### src/rtl/vram_wr_buf.sv
// CPU-to-VRAM write buffer: queues CPU writes and slips each one into the free slots 1-3 of the 8-pixel fetch cycle.
// Optional build macro VRAM_WR_BUF_COALESCE_EN merges a write into the newest queued entry at the same address.
module vram_wr_buf #(
    parameter int DEPTH = 4
) (
    input  logic                     pixClock,
    input  logic                     reset,
    input  logic                     cpuWrStb,
    input  logic [12:0]              cpuWrAddr,
    input  logic [7:0]               cpuWrData,
    input  logic [9:0]               hCount,
    input  logic [12:0]              vidAddr,
    output logic [12:0]              vramAddr,
    output logic [7:0]               vramDataOut,
    output logic                     vramDataOE,
    output logic                     nvramWE,
    output logic                     bufEmpty,
    output logic [$clog2(DEPTH):0]   bufCount,
    output logic                     overflow,
    output logic [1:0]               dbgState
);
    localparam int AW = $clog2(DEPTH);
    localparam int CW = AW + 1;
    localparam int EW = 21;

    typedef enum logic [1:0] {
        IDLE   = 2'd0,
        SETUP  = 2'd1,
        STROBE = 2'd2,
        HOLD   = 2'd3
    } state_t;

    state_t          r_state;
    state_t          w_next;
    logic [EW-1:0]   r_mem [DEPTH];
    logic [AW-1:0]   r_wr_ptr;
    logic [AW-1:0]   r_rd_ptr;
    logic [AW-1:0]   w_last_ptr;
    logic [CW-1:0]   r_count;
    logic [CW-1:0]   w_count_nxt;
    logic            r_empty;
    logic            r_overflow;
    logic [12:0]     r_wr_addr;
    logic [7:0]      r_wr_data;
    logic            w_slot_ok;
    logic            w_pop;
    logic            w_full;
    logic            w_push;
    logic            w_coal;
    logic            w_drop;
    logic            w_unused_hcount;

    // Only the low three bits pick the slot inside the 8-pixel fetch cycle.
    assign w_unused_hcount = ^hCount[9:3];
    assign w_slot_ok  = (hCount[2:0] == 3'd1) || (hCount[2:0] == 3'd2) || (hCount[2:0] == 3'd3);
    assign w_pop      = (r_state == IDLE) && (r_count != '0) && w_slot_ok;
    assign w_full     = (r_count == CW'(DEPTH));
    assign w_last_ptr = r_wr_ptr - AW'(1);

`ifdef VRAM_WR_BUF_COALESCE_EN
    // With one entry that is leaving this edge there is nothing left to merge into.
    assign w_coal = cpuWrStb && (r_count != '0) && (r_mem[w_last_ptr][20:8] == cpuWrAddr)
                    && !(w_pop && (r_count == CW'(1)));
`else
    assign w_coal = 1'b0;
`endif

    assign w_push = cpuWrStb && !w_coal && (!w_full || w_pop);
    assign w_drop = cpuWrStb && !w_coal && w_full && !w_pop;

    always_comb begin
        w_count_nxt = r_count;
        case ({w_push, w_pop})
            2'b10:   w_count_nxt = r_count + CW'(1);
            2'b01:   w_count_nxt = r_count - CW'(1);
            default: w_count_nxt = r_count;
        endcase
    end

    always_comb begin
        w_next      = r_state;
        nvramWE     = 1'b1;
        vramDataOE  = 1'b1;
        vramAddr    = r_wr_addr;
        case (r_state)
            IDLE: begin
                vramDataOE = 1'b0;
                vramAddr   = vidAddr;
                if (w_pop) w_next = SETUP;
            end
            SETUP:   w_next = STROBE;
            STROBE: begin
                nvramWE = 1'b0;
                w_next  = HOLD;
            end
            HOLD:    w_next = IDLE;
            default: w_next = IDLE;
        endcase
    end

    always_ff @(posedge pixClock) begin
        if (reset) begin
            r_state    <= IDLE;
            r_wr_ptr   <= '0;
            r_rd_ptr   <= '0;
            r_count    <= '0;
            r_empty    <= 1'b1;
            r_overflow <= 1'b0;
            r_wr_addr  <= '0;
            r_wr_data  <= '0;
        end else begin
            r_state <= w_next;
            r_count <= w_count_nxt;
            r_empty <= (w_count_nxt == '0);
            if (w_push) r_wr_ptr <= r_wr_ptr + AW'(1);
            if (w_pop) begin
                r_rd_ptr  <= r_rd_ptr + AW'(1);
                r_wr_addr <= r_mem[r_rd_ptr][20:8];
                r_wr_data <= r_mem[r_rd_ptr][7:0];
            end
            if (w_drop) r_overflow <= 1'b1;
        end
    end

    // Storage needs no reset; the pointers and count define what is valid.
    always_ff @(posedge pixClock) begin
        if (!reset) begin
            if (w_push)      r_mem[r_wr_ptr]       <= {cpuWrAddr, cpuWrData};
            else if (w_coal) r_mem[w_last_ptr][7:0] <= cpuWrData;
        end
    end

    assign vramDataOut = r_wr_data;
    assign bufEmpty    = r_empty;
    assign bufCount    = r_count;
    assign overflow    = r_overflow;
    assign dbgState    = r_state;

endmodule

### config.mk
export PLATFORM = asap7
export DESIGN_NAME = vram_wr_buf
export DESIGN_NICKNAME = d
export VERILOG_FILES = /design/src/rtl/vram_wr_buf.sv
export SDC_FILE = /design/constraint.sdc
export NUM_CORES = 1
export LEC_CHECK = 0
export ABC_AREA = 1
export BUFFER_PORTS_ARGS = -buffer_cell BUFx2_ASAP7_75t_R
export CORE_ASPECT_RATIO = 2
export CORE_MARGIN = 1.2
export CORE_UTILIZATION = 50
export CORNER = TC
export CTS_BUF_LIST = BUFx8_ASAP7_75t_R
export CTS_CLUSTER_SIZE = 28
export DETAILED_ROUTE_END_ITERATION = 6
export GPL_TIMING_DRIVEN = 0
export PLACE_DENSITY = 0.84
export SETUP_SLACK_MARGIN = 30.0
export SLEW_MARGIN = 20
export SYNTH_ARGS = -nofsm -noshare
export SYNTH_HDL_FRONTEND = slang
export SYNTH_SLANG_ARGS = --single-unit
### constraint.sdc
# times in ps, capacitances in fF
create_clock -name pixClock -period 630 [get_ports pixClock]
set_input_delay 31.5 -clock pixClock [delete_from_list [all_inputs] [get_ports pixClock]]
set_output_delay 31.5 -clock pixClock [all_outputs]
set_load 2 [all_outputs]
# Yosys cells after proc, flatten, opt, wreduce, memory -nomap -nowiden
# Memory sizes are Yosys's and may differ from the RTL's. A register that Yosys moved wholly into a read port is not among the register bits.
# Index checks and enable logic that the tools add are counted.
dict set report totals {
  regBits 11
  ram_bits 84
  out_inout_bits 30
  mem_count 1
}
dict set report classes {
  add_sub_neg 4
  n_eq_ne 10
  n_mux 9
  n_reduce_logical 13
}
# name words width rd rd_clocked_by_memory_dff wr line
set mem_list {}
lappend mem_list {r_mem 4 21 1 1 1 35} ;# logic [EW-1:0] r_mem [DEPTH];
# op count
set ops {}
lappend ops {{13-bit two-way mux} 1}
lappend ops {{2-bit one-hot mux with 4 select lines} 1}
lappend ops {{2-bit equality test (second input constant)} 3}
lappend ops {{3-bit by 2-bit equality test with 1-bit output (second input constant)} 2}
lappend ops {{3-bit one-hot mux with 2 select lines} 1}
lappend ops {{1-bit logical AND} 5}
lappend ops {{1-bit two-way mux} 5}
lappend ops {{2-bit by 1-bit adder with 2-bit output (second input constant)} 2}
lappend ops {{2-bit by 1-bit equality test with 1-bit output (second input constant)} 2}
lappend ops {{3-bit by 1-bit adder with 3-bit output (second input constant)} 1}
lappend ops {{3-bit by 1-bit equality test with 1-bit output (second input constant)} 1}
lappend ops {{3-bit equality test (second input constant)} 1}
lappend ops {{3-bit zero test} 1}
lappend ops {{1-bit logical OR} 3}
lappend ops {{3-bit nonzero test} 1}
lappend ops {{3-bit by 1-bit subtractor with 3-bit output (second input constant)} 1}
lappend ops {{1-bit zero test} 2}
lappend ops {{2-bit zero test} 1}
lappend ops {{2-bit two-way mux} 1}
lappend ops {{2-bit inequality test (second input constant)} 1}

# Depth between registers and ports, before layout
# Gate-level depths: netlist of the first run.
dict set report logic_depth {
  depth_word 9
  depth_mapped 10
  depth_no_buf 10
}

# Worst setup path before layout of the first run
# No wires, ideal clock.
dict set report synth_timing {
  path_type {register to register}
  start {reg r_state[0], in the netlist dbgState[0]}
  end {reg r_empty, in the netlist bufEmpty}
  setup_ps 20.8
  t_arrival_ps 310.9
  required_time_ps 609.2
  path_slack_ps 298.2
  path_stages_with_launch 10
  n_path_buf 0
  period_less_slack_ps 331.8
  cell_sequence {DFFHQNx1 NAND2x2 NOR3x1 NAND2x1 NOR2x1 FAx1 OAI21x1 NAND3x1 AOI21x1 AOI21x1}
}
dict set report synth_between {
  elab_chain_len 8
}
# item line
set synth_lines {}
lappend synth_lines {{from (decl)} 33} ;# state_t r_state;
lappend synth_lines {{from (signal assigned)} 112} ;# r_state <= w_next;
lappend synth_lines {{2-bit zero test (*)} 56} ;# assign w_pop = (r_state == IDLE) && (r_count != '0) && w_slot_ok;
lappend synth_lines {{1-bit logical AND (*) (2 in a row)} 56}
lappend synth_lines {{1-bit logical OR} 68} ;# assign w_push = cpuWrStb && !w_coal && (!w_full || w_pop);
lappend synth_lines {{1-bit logical AND} 68}
lappend synth_lines {{2-bit by 1-bit equality test with 1-bit output / 2-bit equality test (equally long branches)} 73} ;# case ({w_push, w_pop})
lappend synth_lines {{3-bit one-hot mux with 2 select lines (*)} 73}
lappend synth_lines {{3-bit zero test (*)} 114} ;# r_empty <= (w_count_nxt == '0);
lappend synth_lines {{to (signal assigned)} 114}
lappend synth_lines {{to (decl)} 41} ;# logic r_empty;
# Mark *: on every way between the ends. The rest lies on a longest branch, timed or not.
# A chain may end at the register's enable or synchronous reset.

# Final worst setup path of the first run
# Ends and elaborated chain as after synthesis.

==> impl_results.md, run 1 <==
- Status: complete, no violations
- Synthesized area: 78.3 sq um
- Critical path type: reg2reg
- Mean Syn Cell Area: 0.134 sq um
- Final setup vio count: 0
- Detailed Route WL: 1660 microns
- Port Buffer Count: 68
- Slowest cell on crit path: DFFHQNx1
- Final Hold Fails: 0
- Pre-Repair DR Iteration Count: 4
- Pwr/cell area: 9800 mW/mm^2
- Io pins: 77
- Synthesized-area fraction occupied by adder cells: 0.00261
- Yosys reg bits: 116
- CP required: 677 ps
- Clock transition at the registers of the reported paths: 15 ps
- Gate Count Post-Synth: 586
- Final total negative setup slack: 0 ps
- Simple-gate share of the synthesized area: 0.212
- Area growth, synth to finish: 18.2%
- Synth area leader: DFFHQNx1
- Clock Path Buffers: 2
- Pins Over Slew Limit: 0
- Initial core utilization: 0.514
- DRT M2 WL: 513 microns
- Seq/Total Area, Yosys: 0.432
- Syn nets: 634
- Die width: 11.2 microns
- Total grt overflow: 0
- Netlist cell types: 26
- CP max stage delay: 71 ps
- Share of the synthesized area in the top cell type: 0.432
- Ys async rst share: 0
- Post-route ant nets: 0
- Post-DP HPWL: 1260 microns
- Largest cells by area after synthesis: DFFHQNx1 43%, NOR2x1 12%, AO21x1 8.4%
- Drt via density: 6.45
- XOR/XNOR Fraction of Synth Area: 0
- Slew Limit Headroom: 0.740
- R2R cell count: 9
- Period minus WS final: 365 ps
- Period utilization: 0.580
- Final GP Congestion: 0.532
- Max Used Layer: M5
- Vias: 5,383
- Worst Max-Slew Pin Slew: 83.2 ps
- Critical Path End: bufEmpty
- Leakage power: 0.0805 uW
- Worst r2r dst: bufEmpty
- CTS Sinks: 116
- Routed len/inst: 1.98 microns
- Largest net degree at the start of global routing: 17
- Most frequent CP cell: AOI21x1
- TritonCTS buffer count: 17
- Most used DFF post-synth: DFFHQNx1
- Die ar.: 226 sq um
- First-pass GRT wire length: 2590 microns
- Core area: 152 sq um
- Endpoint class of the critical path: flop
- Post-route DRC: 0
- Main combinational cell family by area after synthesis: compound AO/OA/AOI/OAI gates
- Maximum VDD drop: 0.00266 V
- Worst skew pair latency: 62 ps
- R2R Setup Slk: 265 ps
- Fin nets: 742
- Hold WC Path Type: in2reg
- Vias in the first global route: 5,460
- Post-CTS sizing: 0
- Synth warnings: 1
- CTS root buf: BUFx8
- # rows: 64
- Fraction of layout cells with a size suffix above 1: 0.386
- Antenna diodes: 0
- CTS tree: done
- RSZ-0062 raised after global routing: false
- Largest fanout on the critical path: 8
- H-tree Lvls: 4
- Layout Skew: 4.12 ps
- Crit Reg-Reg Startpoint: dbgState[0]
- Routed M4 length: 114 microns
- Critical Path, Cell by Cell: NAND2x2 -> NOR3x1 -> NAND2x1 -> NOR2x1 -> FAx1 -> OAI21x1 -> NAND3x1 -> AOI21x1 -> AOI21x1
- 1st-iter DRT viols: 69
- Crit. Startpoint: dbgState[0]
- Max_cap viols: 0
- Max Clock Freq: 2740 MHz
- Fin util: 0.608
- WL M3: 956 microns
- CP Launch Type: flop
- Critical path arrival: 413 ps
- GRT Util Overall: 0.0916
- DIE HEIGHT: 20.1 microns
- Compound-cell area share of the yosys netlist: 0.271
registers in the layout, indices dropped and copies added (netlist names):
| register | flops |
|---|---|
| bufEmpty | 1 |
| r_mem | 84 |
| bufCount | 3 |
| dbgState | 2 |
| vramDataOut | 8 |
| r_rd_ptr | 2 |
| overflow | 1 |
| r_wr_ptr | 2 |
| r_wr_addr | 13 |
area by class of cell:
cell class	instances	area, sq um
Buffer	42	4.96
Clock inverter	14	0.860
Tap cell	128	3.73
Inverter	31	1.41
Timing Repair Buffer	89	6.49
Fill cell	794	59.6
Sequential cell	116	33.8
Multi-Input combinational cell	397	38.1
Clock buffer	18	3.15
layout by cell type, fill, tap and decap left out, types with 2 or more instances in the layout:
cell,instances
OA211x2,8
BUFx4f,3
INVx1,32
OAI21x1,6
BUFx6f,8
OA21x2,31
NAND2x1,49
DFFHQNx1,116
NAND3x1,3
NOR2x1,106
AOI21x1,23
NAND2x2,2
INVx3,4
NOR2x2,2
AO21x1,75
AO32x1,10
BUFx2,111
BUFx12f,6
AO21x2,59
INVx4,2
BUFx3,3
INVx2,7
AND2x2,9
BUFx8,18
AND3x1,11
repair_timing:
action                                 in CTS  in global routing
hold buffers                               19                  2
endpoints found under the hold margin      70                  3
setup buffers                               0                  0
layer usage:
layer  up-vias  global-route usage
M7           -                   0
M6           0                   0
M5           0              0.0363
M4          71              0.0207
M3         269               0.220
M2        2877               0.160
M1        2166                   -
Yosys cell counts, drive strengths merged, types with 3 or more instances:
cell type and number:
AND2 9, AND3 11, AO21 134, AO32 10
AOI21 23, BUF 42, DFFHQN 116, INV 31
NAND2 51, NAND3 3, NOR2 108, OA21 31
OA211 8, OAI21 6
kinds of logic after synthesis:
| kind of cell | after synthesis |
|---|---|
| fa+ha+maj | 1 |
| simple gates | 184 |
| compound gates | 212 |
| flops | 116 |
| buf+inv | 73 |
how the worst min path moves through the flow:
stage	start	end	slack (ps)	cells after the start
6_report	reset	bufCount[2]	2	2
5_1_grt	reset	bufCount[2]	0.4	2
4_1_cts	cpuWrAddr[4]	r_mem[1][12]	0.09	2
3_5_place_dp	cpuWrData[6]	r_mem[2][6]	61	2
3_3_place_gp	cpuWrAddr[2]	r_mem[0][10]	61	2
2_1_floorplan	cpuWrAddr[2]	r_mem[0][10]	40	1
worst max-delay path: cells and delay by family (launching register included):
family | cells | cell delay (ps)
and+or+nand+nor | 5 | 161
AOI/OAI and AO/OA | 3 | 62
DFF | 1 | 71
adders and majority gates | 1 | 53
per-stage QoR:
stage | std cells | cell area [sq um] | setup WS [ps] | power, uW | hold WS (ps)
after floorplan | 586 | 78.3 | 298 | 671 | 39.7
after global placement | 782 | 86.9 | 272 | 714 | 60.7
after detailed placement | 782 | 86.9 | 261 | 722 | 61.4
after CTS | 833 | 92.3 | 263 | 907 | 0.0920
after global routing | 835 | 92.5 | 250 | 933 | 0.408
final | 835 | 92.5 | 265 | 907 | 1.66
power by group:
part / total, uW / internal [uW] / switching, uW
clock: 187 / 102 / 85.0
sequential: 416 / 356 / 60.0
combinational: 303 / 171 / 131
total: 907 / 630 / 276
Power figures use the tool's default switching activity.
==> run 2, diff against run 1 <==
==> constraint.sdc (replaced) <==
# times in ps, capacitances in fF
create_clock -name pixClock -period 360 [get_ports pixClock]
set_input_delay 18 -clock pixClock [delete_from_list [all_inputs] [get_ports pixClock]]
set_output_delay 18 -clock pixClock [all_outputs]
set_load 2 [all_outputs]
==> impl_results.md, run 2 (same netlist as run 1, synthesis figures left out) <==
- Pre-Repair DR Iteration Count: 4
- Routed M4 length: 103 microns
- DIE HEIGHT: 20.1 microns
- Leakage power: 0.0832 uW
- CTS root buf: BUFx8
- Io pins: 77
- Critical Path, Cell by Cell: NAND2x2 -> NOR3x1 -> NAND2x2 -> NOR2x2 -> FAx1 -> BUFx3 -> INVx1 -> OAI21x1 -> NAND3x1 -> AOI21x1 -> AOI21x1
- R2R cell count: 11
- Critical path type: reg2reg
- Largest net degree at the start of global routing: 17
- CTS Sinks: 116
- Crit. Startpoint: dbgState[0]
- Initial core utilization: 0.514
- Fin nets: 766
- CP Launch Type: flop
- Fill cells: 788
- Routed len/inst: 1.96 microns
- Antenna diodes: 0
- Status: complete, no violations
- Clock transition at the registers of the reported paths: 16 ps
- Worst skew pair latency: 62 ps
- Vias in the first global route: 5,442
- GRT Util Overall: 0.0943
- Clock Path Buffers: 2
- DRT M2 WL: 537 microns
- Stages on worst setup path: 11
- Slowest cell on crit path: DFFHQNx1
- Largest fanout on the critical path: 5
- Power Total: 1610 uW
- Fin cells: 859
- Commonest non-fill, non-tap cells in the layout: 130 x BUFx2, 116 x DFFHQNx1, 105 x NOR2x1
- Area growth, synth to finish: 21.0%
- Max_cap viols: 0
- Worst Max-Slew Pin Slew: 82.3 ps
- Drt via density: 6.27
- Post-route ant nets: 0
- CP max stage delay: 70 ps
- Hold Path Depth: 3
- RSZ-0062 raised after global routing: false
- Final GP Congestion: 0.555
- Vias: 5,385
- Max FFs per register: 84
- Port Buffer Count: 68
- H-tree Lvls: 4
- CTS tree: done
- R2R Setup Slk: 45 ps
- Fraction of layout cells with a size suffix above 1: 0.412
- Period minus WS final: 315 ps
- Worst r2r dst: bufEmpty
- First-pass GRT wire length: 2680 microns
- Post-CTS sizing: 0
- Post-DP HPWL: 1260 microns
- Layout Skew: 3.91 ps
- Core area: 152 sq um
- Crit Reg-Reg Startpoint: dbgState[0]
- Finished Cell Area: 94.7 sq um
- TritonCTS buffer count: 17
- Critical Path End: bufEmpty
- DP Area: 87.1 sq um
- Largest Register: r_mem
- Max Clock Freq: 3180 MHz
- Critical path arrival: 369 ps
- Final total negative setup slack: 0 ps
- Post-route DRC: 0
- Endpoint class of the critical path: flop
- Placed Cells: 782
- Detailed Route WL: 1680 microns
- Total grt overflow: 0
- CP required: 414 ps
- Pins Over Slew Limit: 0
- Worst path bufs/invs: 2
- Die width: 11.2 microns
- Hold WC Path Type: in2reg
- Top delay family on crit path: simple AND/OR/NAND/NOR gates
- Commonest non-fill, non-tap cell in the layout: BUFx2
- Pwr/cell area: 17,000 mW/mm^2
- Slew Limit Headroom: 0.743
- Final Hold Fails: 0
- Period utilization: 0.874
- Max Used Layer: M5
- # rows: 64
- Die ar.: 226 sq um
- 1st-iter DRT viols: 108
- Final setup vio count: 0
- HP Start: cpuWrData[2]
- WL M3: 968 microns
- Maximum VDD drop: 0.00453 V
[run 2: how the worst min path moves through the flow]
stage,end,slack (ps)
finish,r_mem[2][2],2
global route,r_mem[2][9],0.4
CTS,r_mem[3][16],0.02
detailed placement,r_mem[1][7],48
global placement,r_mem[0][10],47
floorplan,r_mem[0][10],26
[run 2: layout make-up]
| class | instances | area (sq um) | share of cell area |
|---|---|---|---|
| multi-input cells | 397 | 38.2 | 0.403 |
| flip-flops and latches | 116 | 33.8 | 0.357 |
| repair buffers | 113 | 8.37 | 0.0884 |
| plain buffers | 42 | 4.96 | 0.0524 |
| well taps | 128 | 3.73 | 0.0394 |
| clock buffers | 18 | 3.15 | 0.0333 |
| inverters | 31 | 1.41 | 0.0149 |
| clock inverters | 14 | 1.06 | 0.0112 |
[run 2: stage by stage]
step	utilization	setup WS [ps]	hold WS [ps]
final	0.623	45.3	1.82
after global routing	0.623	29.6	0.404
after floorplan	-	33.6	26.2
after CTS	0.620	40.1	0.0176
after global placement	0.572	9.83	47.3
after detailed placement	0.572	1.88	48.2
[run 2: power breakdown]
part           internal, uW  switching, uW
Sequential              623            105
Clock                   184            161
Combinational           309            232
[run 2: worst reg2reg max path, stage by stage, from the launching register on]
cell and delay, ps:
DFFHQNx1 70, NAND2x2 24, NOR3x1 28, NAND2x2 28
NOR2x2 24, FAx1 38, BUFx3 30, INVx1 11
OAI21x1 10, NAND3x1 13, AOI21x1 20, AOI21x1 13
[run 2: layer usage]
layer / vias up / GRT usage
M1: 2214 / -
M2: 2854 / 0.169
M3: 257 / 0.222
M4: 60 / 0.0239
M5: 0 / 0.0363
M6: 0 / 0
M7: - / 0
[run 2: timing repair]
action                                  4_1_cts  5_1_grt
hold endpoints to repair                     89        3
endpoints found under the setup margin       33        4
setup buffers                                 3        2
gates cloned                                  0        0
hold buffers                                 38        2
pin swaps                                     2        2
